--- src/rtl/adler32_ctrl.sv ---
// ---------------------------------------------------------------------------
// adler32_ctrl
//
// Sequencing controller for the Adler-32 checksum datapath. It takes a
// message length over a valid/ready handshake, then lets that many bytes
// flow into the datapath at up to one byte per cycle. When the last byte
// has been folded in, it presents the datapath's checksum through a
// valid/ready handshake. The checksum value and the byte counter live in
// the datapath; this block only sequences them through strobes.
//
// Ports:
//   clk             single clock, rising-edge
//   rst_n           asynchronous, active-low reset
//   size[31:0]      message length in bytes, sampled on the size handshake
//   size_valid      host presents size
//   size_ready      controller accepts size (IDLE)
//   data_valid      host presents a byte (the byte goes directly to datapath)
//   data_ready      controller accepts a byte (DATA)
//   abort           synchronous abandon of the current message
//   last_data       from datapath: byte counter == 1
//   latch_size      datapath strobe: load byte counter from size
//   clr_data        datapath strobe: A <= 1, B <= 0
//   upd_data        datapath strobe: fold current byte into A/B
//   dec_cnt         datapath strobe: decrement byte counter
//   checksum_valid  datapath checksum is final (DONE)
//   checksum_ready  host consumes the checksum
//   busy            controller is not IDLE
// ---------------------------------------------------------------------------
module adler32_ctrl (
  input  logic        clk,
  input  logic        rst_n,
  input  logic [31:0] size,
  input  logic        size_valid,
  output logic        size_ready,
  input  logic        data_valid,
  output logic        data_ready,
  input  logic        abort,
  input  logic        last_data,
  output logic        latch_size,
  output logic        clr_data,
  output logic        upd_data,
  output logic        dec_cnt,
  output logic        checksum_valid,
  input  logic        checksum_ready,
  output logic        busy
);

  typedef enum logic [1:0] {
    IDLE = 2'd0,
    DATA = 2'd1,
    DONE = 2'd2
  } state_t;

  state_t state;
  state_t next_state;

  // State register; reset drops straight back to IDLE without waiting for
  // a clock edge so an interrupted message is abandoned immediately.
  always_ff @(posedge clk or negedge rst_n) begin
    if (!rst_n) begin
      state <= IDLE;
    end else begin
      state <= next_state;
    end
  end

  // Next-state and output decode. Ready/valid/busy depend on state only, so
  // there is no combinational path from the host's valid inputs to our
  // ready outputs. The datapath strobes are decoded in the handshake cycle
  // itself because the datapath registers them on the same clock edge.
  always_comb begin
    next_state     = state;
    size_ready     = (state == IDLE);
    data_ready     = (state == DATA);
    checksum_valid = (state == DONE);
    busy           = (state != IDLE);
    latch_size     = 1'b0;
    clr_data       = 1'b0;
    upd_data       = 1'b0;
    dec_cnt        = 1'b0;

    case (state)
      // abort is ignored here: nothing is in flight to abandon, and a
      // coincident size handshake goes ahead normally.
      IDLE: begin
        if (size_valid) begin
          latch_size = 1'b1;
          clr_data   = 1'b1;
          // A zero-length message is already complete: the cleared
          // datapath holds the Adler-32 of the empty string.
          if (size == 32'd0) begin
            next_state = DONE;
          end else begin
            next_state = DATA;
          end
        end
      end

      // abort wins over a byte handshake, including the last one, and
      // clears A/B so a stale partial sum is never visible.
      DATA: begin
        if (abort) begin
          clr_data   = 1'b1;
          next_state = IDLE;
        end else if (data_valid) begin
          upd_data = 1'b1;
          dec_cnt  = 1'b1;
          if (last_data) begin
            next_state = DONE;
          end
        end
      end

      // No strobes while waiting, so the checksum stays stable until the
      // host takes it. abort wins over checksum_ready.
      DONE: begin
        if (abort) begin
          clr_data   = 1'b1;
          next_state = IDLE;
        end else if (checksum_ready) begin
          next_state = IDLE;
        end
      end

      default: begin
        next_state = IDLE;
      end
    endcase
  end

endmodule

--- config.mk ---
export PLATFORM = ihp-sg13g2
export DESIGN_NAME = adler32_ctrl
export DESIGN_NICKNAME = d
export VERILOG_FILES = /design/src/rtl/adler32_ctrl.sv
export SDC_FILE = /design/constraint.sdc
export NUM_CORES = 1
export LEC_CHECK = 0
export BUFFER_PORTS_ARGS = -buffer_cell sg13g2_buf_2
export CAP_MARGIN = 25
export CORE_AREA = 30 30 93 96
export CTS_CLUSTER_SIZE = 7
export DETAILED_ROUTE_END_ITERATION = 7
export DIE_AREA = 0 0 123 126
export PLACE_DENSITY = 0.4
export SYNTH_ARGS = -nofsm -noshare
export SYNTH_HDL_FRONTEND = slang
export SYNTH_SLANG_ARGS = --single-unit
--- constraint.sdc ---
create_clock -name clk -period 0.9 [get_ports clk]
set_input_delay 0.09 -clock clk [delete_from_list [all_inputs] [get_ports clk]]
set_output_delay 0.09 -clock clk [all_outputs]
set_load 0.01 [all_outputs]
# Word level (Yosys, flattened, before mapping)
# Index checks and enable logic that the tools add are counted.
# totals
register_bits,2
inputBits,39
output_inout_bits,8
# classes
n_eq_ne,6
mux,15
reduce_logical,5
# op_table
cell,count
zero test 32 bit,1
2-to-1 mux 2 bit,7
2-to-1 mux 1 bit,6
"inequality test 3 x 2 -> 1 bit, second input constant",2
case mux 2 bit (3 select lines),1
AND reduction 4 bit,1
"inequality test 3 x 1 -> 1 bit, second input constant",1
"== test 2 x 1 -> 1 bit, second input constant",1
"== test 2 bit, second input constant",1
zero test 2 bit,1
"inequality test 2 bit, second input constant",1
case mux 1 bit (2 select lines),1
nonzero test 2 bit,1
OR reduction 2 bit,1

# Longest topological paths before layout
# depth
ltp_word,4
ltp_mapped,4
mapped_depth_nobuf,4

# Worst setup path before layout
# Ideal clock, no wire load.
# synth_timing
path_type,register to output
startpoint,register state[0]
endpoint,output upd_data
arrival_ns,0.743
required_ns,0.810
slack_ns,0.067
stages_incl_launch_ff,5
path_cell_list,dfrbpq_1 > nor2b_1 > nor2b_1 > and2_1 > buf_1
# synth_between
elab_chain_len,2
# synth_rtl
element,line_no,source
"start, declared",54,state_t state;
"start signal, assigned",63,state <= next_state;
== test 2 x 1 -> 1 bit,n/a,
net data_ready,36,"output logic data_ready,"
2-to-1 mux 1 bit,82,case (state)
"end, declared",41,"output logic upd_data,"
# The timed path passes the listed nets, and every way through them passes these cells.

# Final worst setup path
# layout_timing
startpoint,register state[0]
endpoint,output clr_data
# layout_between
elab_chain_len,3
word_cells_on_any_way,5
classes_between,eq/ne: 2; mux: 1; reduce/logical: 2
# layout_rtl
element,line_no,source
== test 2 x 1 -> 1 bit or == test 2 bit (tied branches),82,
OR reduction 2 bit (no line),n/a,
case mux 1 bit (2 select lines) *,82,
"end, declared",40,"output logic clr_data,"
# Every way passes the cells marked *; elsewhere a longest branch is shown, timed or not.

==> results.cfg <==
[run_status]
status = finished, final reports clean

[die]
rows = 17
core_area_mm2 = 0.00401
start_util_pct = 11.5
die_h_um = 126
taps = 0
ios = 47
fp.dieW_um = 123
die_area_mm2 = 0.0155

[detailed_routing]
via_per_inst = 4.71
drc_errors = 0
wl_um = 2730
vias = 391
drtPass1Iterations = 2
ant_nets = 0
wl_per_cell_um = 32.9
drt_iter0_drc = 10

[power_and_ir_drop]
p_seq_share_pct = 35.0
power_leakage_uw = 0.195
p_sw_uw = 105
p_int_uw = 294
sw_frac_of_total_pct = 26.2
pwr-share-comb_pct = 40.9
p_per_area_mw_per_mm2 = 432
vdd_ir_drop_max_uv = 1560
pwr-share-clk_pct = 24.1

[clock_network]
cts.htree.levels = 1
clkSinkCount = 2
cts_tree = done
numCtsBuffers = 3
cts.clk_slew.worst_paths_ns = 0.02
cts_buffer_depth = 2
insertion_delay_ns = 0.13
cts_root_buf = buf_2

[synth]
yosysWarnings = 1
yosys.area.top_type = nor4_2
synthDistinctLibCells = 15
ys_seq_elements = 2
synth_area_um2 = 461
synth_nets = 72
ys_seq_area_share_pct = 21.3
synthTopCellsByArea = nor4_2, dfrbpq_1, nor2b_1
synth_top_area_share_pct = 33.1
syn_inst = 33
synth.avg_cell_area_um2 = 14.0

[final_layout]
final_cell_mix = buf_2, nor4_2, nand2_1
final_util_pct = 23.0
nFillCells = 300
syn2layout_area_growth_pct = 100
drive_gt1_share_pct = 72.3
top_register = state
fin_nets = 124
diodes = 0
largest_register_ffs = 2
final_area_um2 = 924
mostFrequentLayoutCell = buf_2
largestRegisters = state (2)

[timing]
setup_viol = 0
finClkSkew_ns = 0.000632
drv_slew = 0
worst_slack_ns = 0.0655
min_period_ns = 0.834
final.period_utilization_pct = 92.7
worst_pin_slew_ns = 0.146
fin_tns_setup_ns = 0
drv_fanout = 0
finalHoldViolCount = 0
rsz0062_at_grt = no
max_freq_mhz = 1200
slew_headroom_pct = 94.2

[worst_setup_path]
cp_data_arrival_time_ns = 0.74
end_kind = output pin
path_class = flop to output pin
crit_required_ns = 0.81
cp_max_fo = 4
cp-start-kind = flop
r2r-start = state[0]
critPathLaunch = state[0]

[global_routing]
grt_pass1_vias = 487
grt_pass1_wl_um = 3760
overflow = 0
grt_usage_pct = 2.45
grt_max_degree = 6
antenna_found_initial = 0

[placement]
portBuffers = 46
hpwl_um = 2530
gp_congestion = 0.598
pre_cts_ws_ns = 0.0758
placed_area_um2 = 871

[worst_hold_path]
hold_path.class = primary input to async pin

[run]
drv.max_cap_violation_count = 0
## what timing repair did
item                       4_1_cts  5_1_grt
gates resized for setup          1        3
setup buffers                    1        1
setup endpoints to repair        2        3
hold buffers                     0        0
## power by group through the flow
stage | logic, µW | registers, µW | clock network (µW)
detailed placement | 154 | 138 | 0
floorplan | 50.6 | 137 | 0
global placement | 153 | 139 | 0
global route | 180 | 141 | 109
finish | 163 | 140 | 96.1
CTS | 160 | 138 | 99.8
## logic make-up after synthesis
family	after synthesis	synth area share, %
AO/OA/AOI/OAI	5	10.6
AND/OR/NAND/NOR	24	65.4
buffers and inverters	2	2.76
flip-flops	2	21.3
## final timing paths
check / to / slack [ns] / cells past startpoint
max: clr_data / 0.07 / 5
min: state[0] / 0.13 / 1
max reg2reg: state[1] / 0.13 / 5
min reg2reg: state[1] / 0.46 / 4
max in group asynchronous: state[1] / 0.75 / 1
min in group clk: state[0] / 0.18 / 4
## layout make-up
class	instances	area [µm²]	area share [%]
multi-input cells	29	357	38.7
inverters	1	5.44	0.589
flip-flops and latches	2	99.8	10.8
clock buffers	3	27.2	2.95
repair buffers	48	434	47.0
## cells in the mapped netlist, drive strengths merged
master  number
nor2         2
nand4        2
nor2b        4
a21o         1
buf          1
a21oi        2
nor4         8
inv          1
dfrbpq       2
nand2b       1
and2         2
nand2        4
nand3        1
o21ai        2
## per-stage QoR
step	std cells	hold WS, ns	total power (µW)
floorplan	33	0.187	188
detailed placement	78	0.263	292
global route	83	0.123	430
global placement	78	0.265	292
CTS	82	0.126	398
finish	83	0.131	399
## metal layers
layer	global-route usage, %	wire length, µm	up-vias	share of wire [%]
Metal4	0	0	0	0
Metal5	0	0	-	0
Metal2	4.24	977	166	36
Metal3	5.36	1750	0	64
Metal1	-	-	225	-
## critical path, cell delays in order (launching register included)
cell      delay (ns)
dfrbpq_2        0.19
nor2b_2         0.11
buf_2           0.09
nand2_1         0.06
o21ai_1         0.05
buf_2           0.11
Note: power is estimated with default switching activity, not from simulation.
